**config.mk**
```make
export PLATFORM = ihp-sg13g2
export DESIGN_NAME = muldiv_iter
export DESIGN_NICKNAME = d
export VERILOG_FILES = /design/src/rtl/muldiv_iter.sv
export SDC_FILE = /design/constraint.sdc
export NUM_CORES = 1
export LEC_CHECK = 0
export ABC_AREA = 1
export BUFFER_PORTS_ARGS = -buffer_cell sg13g2_buf_2
export CAP_MARGIN = 20
export CORE_ASPECT_RATIO = 1.5
export CORE_MARGIN = 20
export CORE_UTILIZATION = 35
export DETAILED_ROUTE_END_ITERATION = 10
export SLEW_MARGIN = 20
export SYNTH_ARGS = -nofsm -noshare
export SYNTH_HDL_FRONTEND = slang
export SYNTH_SLANG_ARGS = --single-unit
```
**constraint.sdc**
```tcl
create_clock -name clk -period 4.5 [get_ports clk]
set_clock_uncertainty 0.15 [all_clocks]
set_input_delay 0.675 -clock clk [delete_from_list [all_inputs] [get_ports clk]]
set_output_delay 0.675 -clock clk [all_outputs]
set_load 0.05 [all_outputs]
```
**src/rtl/muldiv_iter.sv**
```systemverilog
// -----------------------------------------------------------------------------
// muldiv_iter -- iterative RV32M multiply / divide unit
//
// Computes the eight RV32M operations (MUL, MULH, MULHSU, MULHU, DIV, DIVU,
// REM, REMU) on magnitudes. It uses shift-add multiply and restoring divide,
// retiring STEP bits per clock, with a final sign-fix cycle.
//
// Timing, counted from the cycle in which start is sampled high:
//   - Normal operation: done pulses XLEN/STEP+2 cycles later.
//   - Divide-by-zero and signed-overflow divides skip the iterative phase.
//     They finish 2 cycles after start.
//
// Parameters
//   XLEN    operand / result width (even, >= 8)
//   STEP    bits retired per CALC cycle (1, 2 or 4; divides XLEN)
//
// Ports
//   clk     clock, all state changes on the rising edge
//   reset   synchronous active-high reset
//   start   operation request, accepted only in IDLE or DONE
//   funct3  RV32M operation select
//   srca    rs1: multiplicand / dividend
//   srcb    rs2: multiplier / divisor
//   flush   abort any in-flight operation (wins over start)
//   busy    high while iterating (CALC) or sign-fixing (FIX)
//   done    one-cycle pulse; result is valid
//   result  operation result, held until the next completion
// -----------------------------------------------------------------------------
module muldiv_iter #(
    parameter int XLEN = 32,
    parameter int STEP = 1
) (
    input  logic            clk,
    input  logic            reset,
    input  logic            start,
    input  logic [2:0]      funct3,
    input  logic [XLEN-1:0] srca,
    input  logic [XLEN-1:0] srcb,
    input  logic            flush,
    output logic            busy,
    output logic            done,
    output logic [XLEN-1:0] result
);

    localparam int ITER = XLEN / STEP;
    localparam int CW   = $clog2(ITER) + 1;
    localparam int PW   = 2 * XLEN;
    localparam logic [XLEN-1:0] MIN_NEG = {1'b1, {(XLEN-1){1'b0}}};

    typedef enum logic [1:0] {
        S_IDLE,
        S_CALC,
        S_FIX,
        S_DONE
    } state_t;

    state_t          state_reg;
    logic [CW-1:0]   cnt_reg;
    logic [2:0]      op_reg;
    // acc_reg: product high half / partial remainder
    // lo_reg : multiplier bits being consumed / dividend turning into quotient
    // opd_reg: multiplicand magnitude / divisor magnitude
    logic [XLEN-1:0] acc_reg;
    logic [XLEN-1:0] lo_reg;
    logic [XLEN-1:0] opd_reg;
    logic            neg_reg;   // negate product or quotient in FIX
    logic            negr_reg;  // negate remainder in FIX
    logic            busy_reg;
    logic            done_reg;
    logic [XLEN-1:0] result_reg;

    assign busy   = busy_reg;
    assign done   = done_reg;
    assign result = result_reg;

    // ------------------------------------------------------------------
    // Operand decode at start: signedness, magnitudes, bypass cases
    // ------------------------------------------------------------------
    logic            a_signed;
    logic            b_signed;
    logic            a_neg;
    logic            b_neg;
    logic [XLEN-1:0] a_mag;
    logic [XLEN-1:0] b_mag;
    logic            div_zero;
    logic            div_ovf;

    always_comb begin
        a_signed = 1'b0;
        b_signed = 1'b0;
        case (funct3)
            3'b001:         begin a_signed = 1'b1; b_signed = 1'b1; end // MULH
            3'b010:         begin a_signed = 1'b1; b_signed = 1'b0; end // MULHSU
            3'b100, 3'b110: begin a_signed = 1'b1; b_signed = 1'b1; end // DIV, REM
            default:        begin a_signed = 1'b0; b_signed = 1'b0; end
        endcase
        a_neg    = a_signed & srca[XLEN-1];
        b_neg    = b_signed & srcb[XLEN-1];
        a_mag    = a_neg ? ((~srca) + XLEN'(1)) : srca;
        b_mag    = b_neg ? ((~srcb) + XLEN'(1)) : srcb;
        div_zero = funct3[2] && (srcb == '0);
        div_ovf  = funct3[2] && !funct3[0] && (srca == MIN_NEG) && (srcb == '1);
    end

    // ------------------------------------------------------------------
    // Iteration datapath: STEP chained single-bit stages for both the
    // shift-add multiplier and the restoring divider. Each stage reads the
    // previous stage's outputs by hierarchical reference so there is no
    // self-referencing vector in the chain.
    // ------------------------------------------------------------------
    genvar gi;
    generate
        for (gi = 0; gi < STEP; gi++) begin : g_step
            logic [XLEN-1:0] m_hi_in;
            logic [XLEN-1:0] m_lo_in;
            logic [XLEN-1:0] d_rem_in;
            logic [XLEN-1:0] d_quo_in;
            logic [XLEN-1:0] m_hi_out;
            logic [XLEN-1:0] m_lo_out;
            logic [XLEN-1:0] d_rem_out;
            logic [XLEN-1:0] d_quo_out;
            logic [XLEN:0]   m_sum;
            logic [XLEN:0]   d_shift;
            logic            d_ge;
            logic [XLEN-1:0] d_sub;

            if (gi == 0) begin : g_first
                assign m_hi_in  = acc_reg;
                assign m_lo_in  = lo_reg;
                assign d_rem_in = acc_reg;
                assign d_quo_in = lo_reg;
            end else begin : g_chain
                assign m_hi_in  = g_step[gi-1].m_hi_out;
                assign m_lo_in  = g_step[gi-1].m_lo_out;
                assign d_rem_in = g_step[gi-1].d_rem_out;
                assign d_quo_in = g_step[gi-1].d_quo_out;
            end

            // Multiply: add multiplicand when the current multiplier bit is
            // set, then shift the 2*XLEN product right by one. The carry
            // ends up in the top bit.
            assign m_sum    = {1'b0, m_hi_in} + (m_lo_in[0] ? {1'b0, opd_reg} : '0);
            assign m_hi_out = m_sum[XLEN:1];
            assign m_lo_out = {m_sum[0], m_lo_in[XLEN-1:1]};

            // Divide: bring in the next dividend bit. Subtract the divisor
            // when it fits. The remainder always stays below the divisor, so
            // the low XLEN bits of the difference are exact.
            assign d_shift   = {d_rem_in, d_quo_in[XLEN-1]};
            assign d_ge      = d_shift >= {1'b0, opd_reg};
            assign d_sub     = d_shift[XLEN-1:0] - opd_reg;
            assign d_rem_out = d_ge ? d_sub : d_shift[XLEN-1:0];
            assign d_quo_out = {d_quo_in[XLEN-2:0], d_ge};
        end
    endgenerate

    logic [XLEN-1:0] acc_next;
    logic [XLEN-1:0] lo_next;

    always_comb begin
        acc_next = g_step[STEP-1].m_hi_out;
        lo_next  = g_step[STEP-1].m_lo_out;
        if (op_reg[2]) begin
            acc_next = g_step[STEP-1].d_rem_out;
            lo_next  = g_step[STEP-1].d_quo_out;
        end
    end

    // ------------------------------------------------------------------
    // Sign correction and result selection (evaluated in FIX)
    // ------------------------------------------------------------------
    logic [PW-1:0]   prod_raw;
    logic [PW-1:0]   prod_fix;
    logic [XLEN-1:0] quo_fix;
    logic [XLEN-1:0] rem_fix;
    logic [XLEN-1:0] fix_value;

    always_comb begin
        prod_raw = {acc_reg, lo_reg};
        prod_fix = neg_reg ? ((~prod_raw) + PW'(1)) : prod_raw;
        quo_fix  = neg_reg ? ((~lo_reg) + XLEN'(1)) : lo_reg;
        rem_fix  = negr_reg ? ((~acc_reg) + XLEN'(1)) : acc_reg;
        if (op_reg[2]) begin
            fix_value = op_reg[1] ? rem_fix : quo_fix;
        end else if (op_reg[1:0] == 2'b00) begin
            fix_value = prod_fix[XLEN-1:0];
        end else begin
            fix_value = prod_fix[PW-1:XLEN];
        end
    end

    // ------------------------------------------------------------------
    // Control FSM with registered outputs
    // ------------------------------------------------------------------
    always_ff @(posedge clk) begin
        if (reset) begin
            state_reg  <= S_IDLE;
            cnt_reg    <= '0;
            op_reg     <= '0;
            acc_reg    <= '0;
            lo_reg     <= '0;
            opd_reg    <= '0;
            neg_reg    <= 1'b0;
            negr_reg   <= 1'b0;
            busy_reg   <= 1'b0;
            done_reg   <= 1'b0;
            result_reg <= '0;
        end else if (flush) begin
            // Abort: drop any request and leave result untouched.
            state_reg <= S_IDLE;
            cnt_reg   <= '0;
            busy_reg  <= 1'b0;
            done_reg  <= 1'b0;
        end else begin
            case (state_reg)
                S_IDLE, S_DONE: begin
                    done_reg <= 1'b0;
                    if (start) begin
                        op_reg   <= funct3;
                        cnt_reg  <= '0;
                        busy_reg <= 1'b1;
                        if (!funct3[2]) begin
                            // Multiply: multiplier bits go in lo, product grows in acc
                            acc_reg   <= '0;
                            lo_reg    <= b_mag;
                            opd_reg   <= a_mag;
                            neg_reg   <= a_neg ^ b_neg;
                            negr_reg  <= 1'b0;
                            state_reg <= S_CALC;
                        end else if (div_zero) begin
                            // Quotient all ones, remainder = dividend (sign restored in FIX)
                            acc_reg   <= a_mag;
                            lo_reg    <= '1;
                            opd_reg   <= b_mag;
                            neg_reg   <= 1'b0;
                            negr_reg  <= a_neg;
                            state_reg <= S_FIX;
                        end else if (div_ovf) begin
                            // Quotient = dividend bit pattern, remainder = 0
                            acc_reg   <= '0;
                            lo_reg    <= srca;
                            opd_reg   <= b_mag;
                            neg_reg   <= 1'b0;
                            negr_reg  <= 1'b0;
                            state_reg <= S_FIX;
                        end else begin
                            acc_reg   <= '0;
                            lo_reg    <= a_mag;
                            opd_reg   <= b_mag;
                            neg_reg   <= a_neg ^ b_neg;
                            negr_reg  <= a_neg;
                            state_reg <= S_CALC;
                        end
                    end else begin
                        busy_reg  <= 1'b0;
                        state_reg <= S_IDLE;
                    end
                end
                S_CALC: begin
                    acc_reg <= acc_next;
                    lo_reg  <= lo_next;
                    cnt_reg <= cnt_reg + CW'(1);
                    if (cnt_reg == CW'(ITER - 1)) begin
                        state_reg <= S_FIX;
                    end
                end
                S_FIX: begin
                    result_reg <= fix_value;
                    busy_reg   <= 1'b0;
                    done_reg   <= 1'b1;
                    state_reg  <= S_DONE;
                end
                default: begin
                    busy_reg  <= 1'b0;
                    done_reg  <= 1'b0;
                    state_reg <= S_IDLE;
                end
            endcase
        end
    end

endmodule

```
# After elaboration in Yosys (flattened, before gate mapping)
# Index checks and enable logic that the tools add are counted.
# W data, S select, Z words.
# word_totals
reg_bits	143
in_bits	71
out_inout_bits	34
word_cells	100
# classes
n_addsub	8
order_cmp	1
n_eq_ne	12
mux	41
bitwise	9
n_reduce_logical	18
# ops
cell	n
$mux W32	19
$add A32 B1 Y32 const B	4
$not A32 Y32	4
$pmux W32 S2	2
$add A64 B1 Y64 const B	1
$eq A32 B32 Y1 const B	2
$mux W64	1
$not A64 Y64	1
$add A32 B32 Y33	1
$ge A33 B32 Y1	1
$logic_not A32 Y1	1
$sub A32 B32 Y32	1
$pmux W6 S2	1
$mux W2	5
$mux W1	9
$add A6 B1 Y6 const B	1
$eq A3 B3 Y1 const B	2
$eq A6 B5 Y1 const B	1
$mux W6	1
$pmux W2 S3	1
$reduce_and A3 Y1	2
$eq A2 B2 Y1 const B	2
$logic_and A1 B1 Y1	4
$logic_not A2 Y1	2
14 further kinds	20

# Logic depth before layout (Yosys ltp)
# Gate-level depths: netlist (run 1).
# logic_depth
ltp_word	10
ltp_mapped	44
ltp_nobuf	40

# Least setup slack after synthesis (run 1)
# OpenSTA, ideal clock, no wires.
# synth_path
path_type	in2reg
startpoint	in srcb[1]
endpoint	reg lo_reg[29] (netlist: g_step[0].d_quo_in[29])
setup_ns	0.138
arrival_ns	3.360
required_time_ns	4.212
path_slack_ns	0.851
path_stages	39
n_path_buf	3
cell_sequence	inv_1 nand3b_1 or2_1 buf_2 nor2_1 nand2b_2 nor2_2 nand3b_1 nor2_1 nand2b_1 nor2_2 nand2b_2 nor2_2 inv_2 nor2_2 nand2b_1 nor2_2 nand2b_2 [3 not listed] nand2b_2 nor2_2 nand2b_1 nor2_2 inv_2 nor2_2 nand2b_2 nor2_2 nand2b_2 nor3_2 nand4_1 nand2_1 buf_4 inv_8 buf_8 a22oi_1 nand2_1 a221oi_1
# synth_between
elab_chain_len	7
elab_cells_between_ends	12
cone_classes	add/sub: 1; eq/ne: 1; mux: 6; bitwise: 1; reduce/logical: 3
# synth_rtl
element	line	text
from (decl)	38	input logic [XLEN-1:0] srcb,
branches (longest 4 deep; another with $add A32 B1 Y32)	n/a	
$mux W32 *	222	if (!funct3[2]) begin
$mux W32 *	218	if (start) begin
$pmux W32 S2 *	215	case (state_reg)
to (signal assigned)	225	lo_reg <= b_mag;
to (signal assigned)	241	lo_reg <= srca;
to (signal assigned)	248	lo_reg <= a_mag;
to (decl)	64	logic [XLEN-1:0] lo_reg;
# Every way passes the cells marked *. The select of a mux whose other input is x is not followed.
# A chain may end at the register's enable or synchronous reset.

# Worst setup path in the final report (run 1)
# layout_path
startpoint	reg opd_reg[1]
endpoint	reg acc_reg[5]
# layout_between
elab_chain_len	4
elab_cells_between_ends	7
cone_classes	add/sub: 2; order compare: 1; mux: 4
# layout_rtl
element	line	text
from (decl)	65	logic [XLEN-1:0] opd_reg;
from (signal assigned)	226	opd_reg <= a_mag;
from (signal assigned)	234	opd_reg <= b_mag;
from (signal assigned)	242	opd_reg <= b_mag;
$mux W32 (tied with other cells)	142	assign m_sum = {1'b0, m_hi_in} + (m_lo_in[0] ? {1'b0, opd_reg} : '0);
$add A32 B32 Y33 / $mux W32 (equally long branches)	142, 152	
$mux W32 *	163	if (op_reg[2]) begin
$pmux W32 S2 *	215	
to (signal assigned)	232	acc_reg <= a_mag;
to (signal assigned)	260	acc_reg <= acc_next;
to (decl)	63	logic [XLEN-1:0] acc_reg;
# Mark *: on every way between the ends. The rest lies on a longest branch, timed or not.

==> results of run 1 <==
[metal layers]
layer	wire, um	vias up	track usage
Metal1	-	8433	-
Metal2	40900	8337	0.279
Metal3	31300	1150	0.136
Metal4	10800	10	0.0149
Metal5	72	-	0
[power by group through the flow]
stage | registers (uW) | logic, uW | clock network (uW)
2_1_floorplan | 1840 | 763 | 0
4_1_cts | 1880 | 962 | 2170
3_3_place_gp | 1890 | 942 | 0
3_5_place_dp | 1890 | 956 | 0
6_report | 1880 | 985 | 2170
5_1_grt | 1890 | 1080 | 2240
[cells in the final DEF, fill, tap and decap left out, types with 26 or more instances in the layout]
cell type | Yosys | final
buf_1 | 117 | 181
nor2b_1 | 26 | 26
a221oi_1 | 56 | 56
buf_16 | 10 | 49
nor2_1 | 194 | 194
nand2b_1 | 70 | 70
xnor2_1 | 102 | 102
inv_1 | 208 | 223
a21oi_1 | 323 | 323
nor2_2 | 32 | 32
o21ai_1 | 264 | 264
buf_2 | 17 | 108
dfrbpq_1 | 143 | 139
xor2_1 | 27 | 27
nand2_1 | 292 | 292
nand2_2 | 37 | 37
nor3_1 | 62 | 62
a22oi_1 | 44 | 44
tiehi | 1 | 143
nand3_1 | 131 | 131
[worst max path at each step]
stage	start	depth (start not counted)	end
2_1_floorplan	srcb[1]	39	g_step[0].d_quo_in[29]
3_3_place_gp	srca[1]	39	state_reg[1]
3_5_place_dp	srcb[0]	38	g_step[0].d_quo_in[12]
4_1_cts	acc_reg[0]	39	acc_reg[28]
5_1_grt	acc_reg[0]	40	acc_reg[22]
6_report	opd_reg[1]	36	acc_reg[5]
[cell type report]
| cell class | count | share of cell area |
|---|---|---|
| Multi-Input combinational cell | 1766 | 0.540 |
| Clock inverter | 15 | 0.00264 |
| Sequential cell | 143 | 0.227 |
| Inverter | 247 | 0.0505 |
| Clock buffer | 49 | 0.0719 |
| Timing Repair Buffer | 289 | 0.0742 |
| Tie cell | 143 | 0.0336 |
[metrics by stage]
stage / hold slack (ns) / instances / setup slack (ns) / power (uW) / utilization
4_1_cts: 0.156 / 2652 / 0.366 / 5010 / 0.394
5_1_grt: 0.170 / 2652 / 0.0140 / 5200 / 0.394
2_1_floorplan: 0.131 / 2502 / 0.851 / 2610 / -
6_report: 0.155 / 2652 / 0.368 / 5030 / 0.394
3_3_place_gp: 0.145 / 2588 / 0.307 / 2830 / 0.365
3_5_place_dp: 0.148 / 2588 / 0.185 / 2840 / 0.365
[cells by family after synthesis]
kind of cell	share of synthesized area
XOR/XNOR	0.0669
AO/OA/AOI/OAI	0.255
buffers and inverters	0.153
flip-flops	0.250
AND/OR/NAND/NOR	0.275
other	0.000259
[critical path, delay by kind of cell, from the launching register on]
family,cells,cell delay [ns]
compound gates,4,0.68
flops,1,0.24
simple gates,30,2.62
buf+inv,2,0.27
==> reports/results.tsv, run 1 <==
stage	metric	value	unit
outcome	status	finished, violations left	
outcome	failing checks	max-fanout violations	
cts	H-Tree Depth	5	
cts	Post-CTS Resized	0	
yosys	top cells by area, synth	dfrbpq_1 (25%), a21oi_1 (10%), o21ai_1 (8.6%), nand2_1 (7.6%), xnor2_1 (5.3%)	
power_and_ir_drop	Sw Ratio	0.262	
setup_path	critical path fanouts, max	8	
yosys	Mean Syn Cell Area	11.9	um^2
timing	max-fanout violation count	1	
power_and_ir_drop	PwrDens	163	nW/um^2
setup_path	Critical-path top delay cell	a21oi_1	
placed_design	Post-DP HPWL	70.1	mm
timing	Period minus WS final	4.13	ns
die	Tap Count	0	
layout	area of the multi-input gates	16700	um^2
routing	First-pass DRT Iterations	5	
min_path	Hold WC Path Type	reg2reg	
timing	actual slew at the worst max-slew pin	0.583	ns
die	DIE AREA	105000	um^2
cts	CTS tree	built	
yosys	synth cell count leaders	a21oi_1 (323), nand2_1 (292), o21ai_1 (264)	
power_and_ir_drop	leakage power	3.08	uW
routing	routed vias	17900	
timing	Slew HR	0.767	
timing	setup TNS	0	ns
timing	part of the cycle the worst path needs	0.918	
timing	Hold Vio Cnt, Final	0	
setup_path	crit-path max cell delay	0.35	ns
die	# rows	90	
yosys	Mapped Area	28000	um^2
grt	first-pass GRT wire length	123	mm
setup_path	WP data arrival	4.14	ns
min_path	hold path start	result[10]	
routing	number of remaining DRC errors	0	
routing	remaining antenna violation count after routing	0	
yosys	area share of the largest cell type after synthesis	0.250	
cts	Post-CTS Hold Fix Bufs	0	
yosys	Cells after Synth	2360	
power_and_ir_drop	Pint	3710	uW
setup_path	r2r endpoint	acc_reg[5]	
cts	Clock Root Buffer	buf_16	
setup_path	worst r2r path cells	36	
setup_path	most used cell, CP	nand2_1	
grt	vias in the first global route	16400	
setup_path	crit path launch type	register	
cts	Clk Latency, worst-skew pair	0.30	ns
grt	Tot GR Track Use	0.103	
yosys	top-count cell post-synth	a21oi_1	
die	DIE WIDTH	271	um
cts	setup bufs post-CTS	0	
layout	final net count	2710	
layout	fillers	5215	
timing	RSZ-0062 raised after global routing	no	
power_and_ir_drop	Clk pwr share	0.431	
placed_design	I/O Buffers	104	
routing	Initial DRC Count	1683	
job	Max Cap Viol	0	
timing	Pins Over Slew Limit	0	
yosys	largest area contributor in the netlist	dfrbpq_1	
min_path	worst hold endpoint	result[10]	
layout	synth-to-layout area growth	10.4	%
power_and_ir_drop	VDD IR-drop max	11200	uV
die	core box area	78400	um^2
die	IO Pins	105	
timing	Max Clock Freq	242	MHz
setup_path	Reg2Reg Setup Slack	0.37	ns
layout	post-route cell area	30900	um^2
layout	FF+latch area	7010	um^2
yosys	yosys warns	1	
placed_design	dpl cell area	28600	um^2
cts	total CTS buffers	49	
grt	largest net degree at the start of global routing	17	
die	starting density of the core	0.357	
setup_path	reg-to-reg startpoint	opd_reg[1]	
cts	CTS sink cnt	143	
timing	Final Setup Violations	0	
yosys	#FFs+latches synth	143	
layout	share of cells above drive strength 1	0.111	
grt	grt ovf	0	
power_and_ir_drop	P_sw	1320	uW
setup_path	critical path capture point type	register	
grt	initial antenna violation count	0	
setup_path	crit path kind	reg2reg	
yosys	register area share after synthesis	0.250	
min_path	Hold Path Stages	2	
cts	clk buf depth	3	
routing	vias per std cell	6.76	
routing	WL/cell	31.3	um
yosys	Yosys cell types	37	
placed_design	GP Congestion	0.584	
yosys	most common flop cell mapped by yosys	dfrbpq_1	
cts	clk slew on worst S/H paths	0.02	ns
die	DIE HEIGHT	386	um
power_and_ir_drop	combinational power share	0.196	
power_and_ir_drop	share of power burned in registers	0.373	
setup_path	Critical Path RT	4.50	ns
routing	DRT Wirelength	83.0	mm
layout	antenna fix cells	0	
No activity file was read; power rests on OpenSTA's default activity.
==> inputs of run 2 (changes only) <==
ABC_AREA = unset   (was 1)
==> run 2 against run 1 <==
Effect of this change:
- the flow still finishes with violations (max-fanout violations)
- combinational power up 12%
- register-to-register slack better by 0.51 ns
- maximum frequency up 14%
- cell count up 6.1%
- global-route usage up 0.50 points
- power up 2.7%
- die area up 7.3%
- sequential power about the same
- critical path depth down 22
- hold slack worse by 0.020 ns
- sequential share of layout area down 1.9 points
- flip-flop and latch count unchanged
- critical path type unchanged
- highest routed layer unchanged
==> reports/results.tsv, run 2 <==
stage	metric	value	unit	change
layout	share of cells above drive strength 1	0.0636		-0.0476
placed_design	dpl cell area	31400	um^2	+9.7%
power_and_ir_drop	combinational power share	0.213		+0.017
setup_path	Critical-path top delay cell	or4_1		
yosys	#FFs+latches synth	143		unchanged
placed_design	GP Congestion	0.575		-1.4%
cts	total CTS buffers	49		unchanged
timing	Max Clock Freq	276	MHz	+14%
setup_path	crit path launch type	register		
timing	setup TNS	0	ns	unchanged
layout	most frequent cells in the layout	nor2_1 (303), nand2_1 (276), a21oi_1 (263), o21ai_1 (262), buf_1 (256)		
timing	Period minus WS final	3.62	ns	-0.514 ns
routing	number of remaining DRC errors	0		unchanged
min_path	Hold WC Path Type	reg2reg		
cts	clk slew on worst S/H paths	0.02	ns	about the same
power_and_ir_drop	PwrDens	153	nW/um^2	-5.8%
die	Tap Count	0		unchanged
routing	First-pass DRT Iterations	5		unchanged
die	IO Pins	105		unchanged
layout	post-route cell area	33700	um^2	+8.9%
cts	Clk Latency, worst-skew pair	0.31	ns	about the same
yosys	area share of the largest cell type after synthesis	0.231		-0.0193
layout	area of the multi-input gates	20000	um^2	+20%
cts	Post-CTS Hold Fix Bufs	0		unchanged
layout	most common cell after layout, fill and taps aside	nor2_1		
cts	CTS sink cnt	143		unchanged
power_and_ir_drop	VDD IR-drop max	4000	uV	-64%
yosys	yosys warns	1		unchanged
yosys	top cells by area, synth	dfrbpq_1 (23%), xnor2_1 (9.1%), a21oi_1 (7.9%), o21ai_1 (7.8%), nor2_1 (7.2%)		
setup_path	WP data arrival	3.65	ns	-0.49 ns
grt	first-pass GRT wire length	138	mm	+12%
power_and_ir_drop	Sw Ratio	0.271		+0.00856
outcome	status	finished, violations left		
yosys	Mapped Area	30300	um^2	+8.4%
power_and_ir_drop	share of power burned in registers	0.361		-0.012
die	# rows	94		+4.4%
setup_path	crit-path leading delay family	simple AND/OR/NAND/NOR gates		
cts	clk buf depth	3		unchanged
timing	max-fanout violation count	1		unchanged
yosys	top-count cell post-synth	nor2_1		
routing	vias per std cell	7.02		+3.8%
die	DIE AREA	112000	um^2	+7.3%
power_and_ir_drop	Pwr Total	5170	uW	+2.7%
routing	Initial DRC Count	1871		+11%
die	core box area	85300	um^2	+8.8%
placed_design	Placed Cells	2751		+6.3%
setup_path	critical path fanouts, max	8		unchanged
timing	Slew HR	0.749		-0.0184
grt	vias in the first global route	18200		+11%
layout	final net count	2873		+6.0%
routing	Metal4 WL	13.5	mm	+25%
routing	Routed Metal3 length	36.4	mm	+16%
grt	Tot GR Track Use	0.108		+0.00501
grt	initial antenna violation count	1		+1
timing	RSZ-0062 raised after global routing	no		
placed_design	Post-DP HPWL	78.0	mm	+11%
cts	Post-CTS Resized	0		unchanged
setup_path	worst r2r path cells	14		-61%
cts	CTS tree	built		
routing	routed vias	19800		+10%
power_and_ir_drop	P_sw	1400	uW	+6.0%
yosys	Yosys cell types	38		+2.7%
routing	remaining antenna violation count after routing	0		unchanged
setup_path	critical path cell sequence	nor4_2 -> nand4_1 -> nor4_2 -> nand4_1 -> or4_1 -> or4_1 -> nor4_2 -> buf_1 -> buf_1 -> nand3_1 -> o21ai_1 -> xnor2_1 -> nand2_1 -> a21oi_2		
layout	FF+latch area	7010	um^2	-0.10%
setup_path	crit path kind	reg2reg		
yosys	register area share after synthesis	0.231		-0.0193
placed_design	I/O Buffers	104		unchanged
timing	Hold Vio Cnt, Final	0		unchanged
grt	largest net degree at the start of global routing	17		unchanged
yosys	Mean Syn Cell Area	11.7	um^2	-1.7%
routing	routed length on Metal2	44.3	mm	+8.2%
routing	WL/cell	33.5	um	+7.1%
cts	H-Tree Depth	5		unchanged
layout	synth-to-layout area growth	11.0	%	
setup_path	Reg2Reg Setup Slack	0.88	ns	+0.51 ns
layout	antenna fix cells	0		unchanged
die	DIE WIDTH	280	um	+3.5%
grt	grt ovf	0		unchanged
cts	Clock Root Buffer	buf_16		
power_and_ir_drop	Clk pwr share	0.426		-0.005
min_path	hold path start	result[6]		
layout	fillers	5621		+7.8%
timing	actual slew at the worst max-slew pin	0.629	ns	+0.0460 ns
setup_path	Critical Path RT	4.53	ns	+0.03 ns
cts	setup bufs post-CTS	0		unchanged
power_and_ir_drop	Pint	3770	uW	+1.5%
layout	Finished Layout Cells	2815		+6.1%
yosys	most common flop cell mapped by yosys	dfrbpq_1		
job	Max Cap Viol	0		unchanged
power_and_ir_drop	leakage power	3.34	uW	+8.6%
setup_path	critical path capture point type	register		
timing	part of the cycle the worst path needs	0.804		-0.114
min_path	Hold Path Stages	2		unchanged
setup_path	CP bufs+invs	2		unchanged
yosys	Cells after Synth	2601		+10%
setup_path	r2r endpoint	result[31]		
die	DIE HEIGHT	401	um	+3.7%
die	starting density of the core	0.356		-0.00142
timing	Pins Over Slew Limit	0		unchanged
routing	DRT Wirelength	94.4	mm	+14%
yosys	synth cell count leaders	nor2_1 (303), buf_1 (286), nand2_1 (276)		
routing	top layer reached by signal wires	Metal5		
timing	Final Setup Violations	0		unchanged
setup_path	reg-to-reg startpoint	g_step[0].d_quo_in[0]		
yosys	largest area contributor in the netlist	dfrbpq_1		
outcome	failing checks	max-fanout violations		
setup_path	crit-path max cell delay	0.31	ns	-0.04 ns
min_path	worst hold endpoint	result[6]		
setup_path	most used cell, CP	nor4_2		
==> run 2: worst max path at each step <==
| stage | start | to | slack (ns) | depth (start not counted) |
|---|---|---|---|---|
| after floorplan | srcb[1] | acc_reg[31] | 1.58 | 18 |
| after CTS | g_step[0].d_quo_in[0] | result[29] | 1.01 | 16 |
| after global routing | g_step[0].d_quo_in[0] | result[31] | 0.65 | 14 |
| after global placement | g_step[0].d_quo_in[0] | result[29] | 1.0 | 16 |
| final | g_step[0].d_quo_in[0] | result[31] | 0.88 | 14 |
| after detailed placement | g_step[0].d_quo_in[0] | result[29] | 0.91 | 16 |
==> run 2: stage by stage <==
| step | hold slack (ns) | utilization | setup WS, ns |
|---|---|---|---|
| 5_1_grt | 0.156 | 0.395 | 0.652 |
| 3_5_place_dp | 0.133 | 0.368 | 0.913 |
| 3_3_place_gp | 0.128 | 0.368 | 1.00 |
| 2_1_floorplan | 0.134 | - | 1.58 |
| 6_report | 0.135 | 0.395 | 0.882 |
| 4_1_cts | 0.141 | 0.395 | 1.01 |
==> run 2: final cells by class <==
class                      instances  share of cell area
multi-input combinational       2009               0.594
sequential                       143               0.208
timing repair buffer             361              0.0834
clock buffer                      49              0.0660
tie                              143              0.0308
inverter                          95              0.0154
clock inverter                    15             0.00242
==> run 2: power groups by stage <==
stage               logic [uW]  registers (uW)  clock network, uW
global route              1200            1870               2280
finish                    1100            1860               2200
detailed placement        1070            1870                  0
global placement          1050            1870                  0
CTS                       1080            1860               2210
floorplan                  801            1830                  0
==> run 2: cells by family (layout without fill, tap and decap cells) <==
group,Yosys count,after routing,share of synthesized area
buf+inv,448,520,0.110
flops,143,143,0.231
xor+xnor,233,233,0.111
compound gates,700,700,0.235
mux,32,32,0.0191
simple gates,1044,1044,0.294
other cells,1,143,0.000239
==> run 2: per-layer routing <==
layer / vias to the layer above / track usage
Metal5: - / 0.000124
Metal4: 31 / 0.0277
Metal3: 1305 / 0.147
Metal2: 9227 / 0.273
Metal1: 9195 / -
==> run 2: worst min-delay path, delay by kind of cell, from the launching register on <==
kind	cells	cell delay, ns
flops	1	0.17
simple gates	2	0.08
==> inputs of run 3 (changes only) <==
clock period = 3.13 ns   (was 4.5 ns; I/O delays follow)
==> run 3 against run 2 <==
Effect of this change:
- the run still ends with max-fanout violations unresolved
- flip-flop and latch count unchanged
- combinational power grew 47%
- maximum frequency grew 22%
- sequential share of layout area decreased by 0.38 points
- clock power up 43%
- hold slack improved by 0.0061 ns
- routed wire length is 0.91% higher
- setup slack lost 0.71 ns
- cell count is 2.4% higher
- design area grew 1.9%
- via count up 0.90%
- critical path type unchanged
- largest cell class unchanged
==> reports/results.tsv, run 3 (same netlist as run 2, synthesis figures left out) <==
stage	metric	value	unit	change
layout	final net count	2941		+2.4%
routing	Routed Metal3 length	37.1	mm	+1.8%
timing	Hold Vio Cnt, Final	0		unchanged
power_and_ir_drop	Clk pwr share	0.422		-0.004
routing	routed vias	19900		+0.90%
timing	max-fanout violation count	1		unchanged
cts	total CTS buffers	49		unchanged
die	Tap Count	0		unchanged
die	IO Pins	105		unchanged
layout	most common cell after layout, fill and taps aside	nor2_1		
power_and_ir_drop	Pwr Total	7450	uW	+44%
power_and_ir_drop	P_sw	2000	uW	+43%
setup_path	critical path fanouts, max	8		unchanged
layout	most frequent cells in the layout	nor2_1 (303), buf_1 (290), nand2_1 (276), o21ai_1 (262), a21oi_1 (261)		
timing	RSZ-0062 raised after global routing	no		
routing	First-pass DRT Iterations	5		unchanged
power_and_ir_drop	VDD IR-drop max	5850	uV	+46%
cts	CTS tree	built		
grt	initial antenna violation count	0		-1
timing	part of the cycle the worst path needs	0.944		+0.140
power_and_ir_drop	Pint	5440	uW	+45%
die	# rows	94		unchanged
outcome	failing checks	max-fanout violations		
placed_design	I/O Buffers	104		unchanged
routing	number of remaining DRC errors	0		unchanged
cts	CTS sink cnt	143		unchanged
layout	synth-to-layout area growth	13.1	%	
power_and_ir_drop	leakage power	3.32	uW	-0.70%
layout	fillers	5576		-0.80%
layout	antenna fix cells	0		unchanged
routing	WL/cell	33.0	um	-1.5%
grt	grt ovf	0		unchanged
routing	Initial DRC Count	1921		+2.7%
timing	Period minus WS final	2.96	ns	-0.663 ns
grt	first-pass GRT wire length	138	mm	+0.37%
cts	H-Tree Depth	5		unchanged
die	DIE AREA	112000	um^2	unchanged
layout	share of cells above drive strength 1	0.0756		+0.0120
grt	largest net degree at the start of global routing	17		unchanged
setup_path	crit path kind	reg2reg		
layout	area of the multi-input gates	20000	um^2	+0.18%
setup_path	WP data arrival	2.96	ns	-0.69 ns
setup_path	Critical Path RT	3.13	ns	-1.40 ns
placed_design	GP Congestion	0.583		+1.4%
power_and_ir_drop	share of power burned in registers	0.360		about the same
outcome	status	finished, violations left		
die	DIE WIDTH	280	um	unchanged
routing	remaining antenna violation count after routing	0		unchanged
cts	Clk Latency, worst-skew pair	0.31	ns	about the same
job	Max Cap Viol	0		unchanged
setup_path	crit path launch type	register		
routing	DRT Wirelength	95.3	mm	+0.91%
layout	FF+latch area	7010	um^2	unchanged
timing	setup TNS	0	ns	unchanged
min_path	Hold WC Path Type	reg2reg		
setup_path	critical path capture point type	register		
timing	Pins Over Slew Limit	0		unchanged
power_and_ir_drop	Sw Ratio	0.269		-0.00175
grt	Tot GR Track Use	0.109		+0.000592
routing	Metal4 WL	14.2	mm	+5.1%
timing	Slew HR	0.757		+0.00779
cts	Clock Root Buffer	buf_16		
die	core box area	85300	um^2	unchanged
grt	vias in the first global route	18300		+0.43%
placed_design	Post-DP HPWL	79.8	mm	+2.4%
timing	Final Setup Violations	0		unchanged
cts	clk slew on worst S/H paths	0.02	ns	about the same
power_and_ir_drop	combinational power share	0.217		+0.004
die	starting density of the core	0.356		unchanged
die	DIE HEIGHT	401	um	unchanged
cts	clk buf depth	3		unchanged
routing	vias per std cell	6.92		-1.5%
power_and_ir_drop	PwrDens	217	nW/um^2	+41%
routing	routed length on Metal2	43.9	mm	-0.76%
timing	actual slew at the worst max-slew pin	0.610	ns	-0.0195 ns
timing	Max Clock Freq	338	MHz	+22%
==> run 3: layout make-up <==
class / count / share of cell area
Timing Repair Buffer: 429 / 0.0992
Inverter: 95 / 0.0151
Sequential cell: 143 / 0.204
Multi-Input combinational cell: 2009 / 0.584
Tie cell: 143 / 0.0302
Clock inverter: 15 / 0.00238
Clock buffer: 49 / 0.0648
==> run 3: repair_timing <==
action                     4_1_cts  5_1_grt
cloned                           0        0
hold buffers                     0        0
setup endpoints to repair        1        9
pin swaps                        0        5
setup buffers                    0        6
gates resized for setup          1        8
==> run 3: worst max-delay path, stage by stage (launching register included) <==
cell	delay, ns
dfrbpq_1	0.26
buf_4	0.18
buf_1	0.13
buf_2	0.16
nand2_1	0.08
xor2_1	0.14
or4_1	0.24
nor4_1	0.21
nor3_1	0.08
nand2b_1	0.13
nand2_1	0.09
a221oi_1	0.15
or3_1	0.23
a221oi_1	0.20
nor3_2	0.09
xnor2_1	0.09
a21oi_1	0.09
o21ai_1	0.12
==> run 3: power by group through the flow <==
stage          clock [uW]  sequential (uW)  combinational [uW]
2_1_floorplan           0             2630                1150
3_3_place_gp            0             2700                1540
3_5_place_dp            0             2700                1570
4_1_cts              3150             2680                1580
5_1_grt              3250             2690                1760
6_report             3140             2680                1620
==> run 3: stage by stage <==
stage	hold slack (ns)	area, um^2	setup WS (ns)	utilization	instances
floorplan	0.134	31400	0.414	-	2743
global placement	0.129	31900	0.0507	0.374	2813
detailed placement	0.138	31900	-0.0138	0.374	2813
CTS	0.145	34200	0.0236	0.401	2877
global route	0.139	34300	0.00429	0.402	2883
finish	0.141	34300	0.175	0.402	2883
==> run 3: final timing paths <==
kind	cells past startpoint	slack [ns]	startpoint	to
min reg2reg	2	0.14	result[6]	result[6]
max	17	0.17	g_step[0].d_quo_in[0]	acc_reg[30]
max reg2reg	17	0.17	g_step[0].d_quo_in[0]	acc_reg[30]
min	2	0.14	result[6]	result[6]
==> run 3: per-layer routing <==
metal,part of all wire,global-route usage
Metal2,0.46,0.270
Metal3,0.39,0.149
Metal4,0.15,0.0314
Metal5,0.00077,0
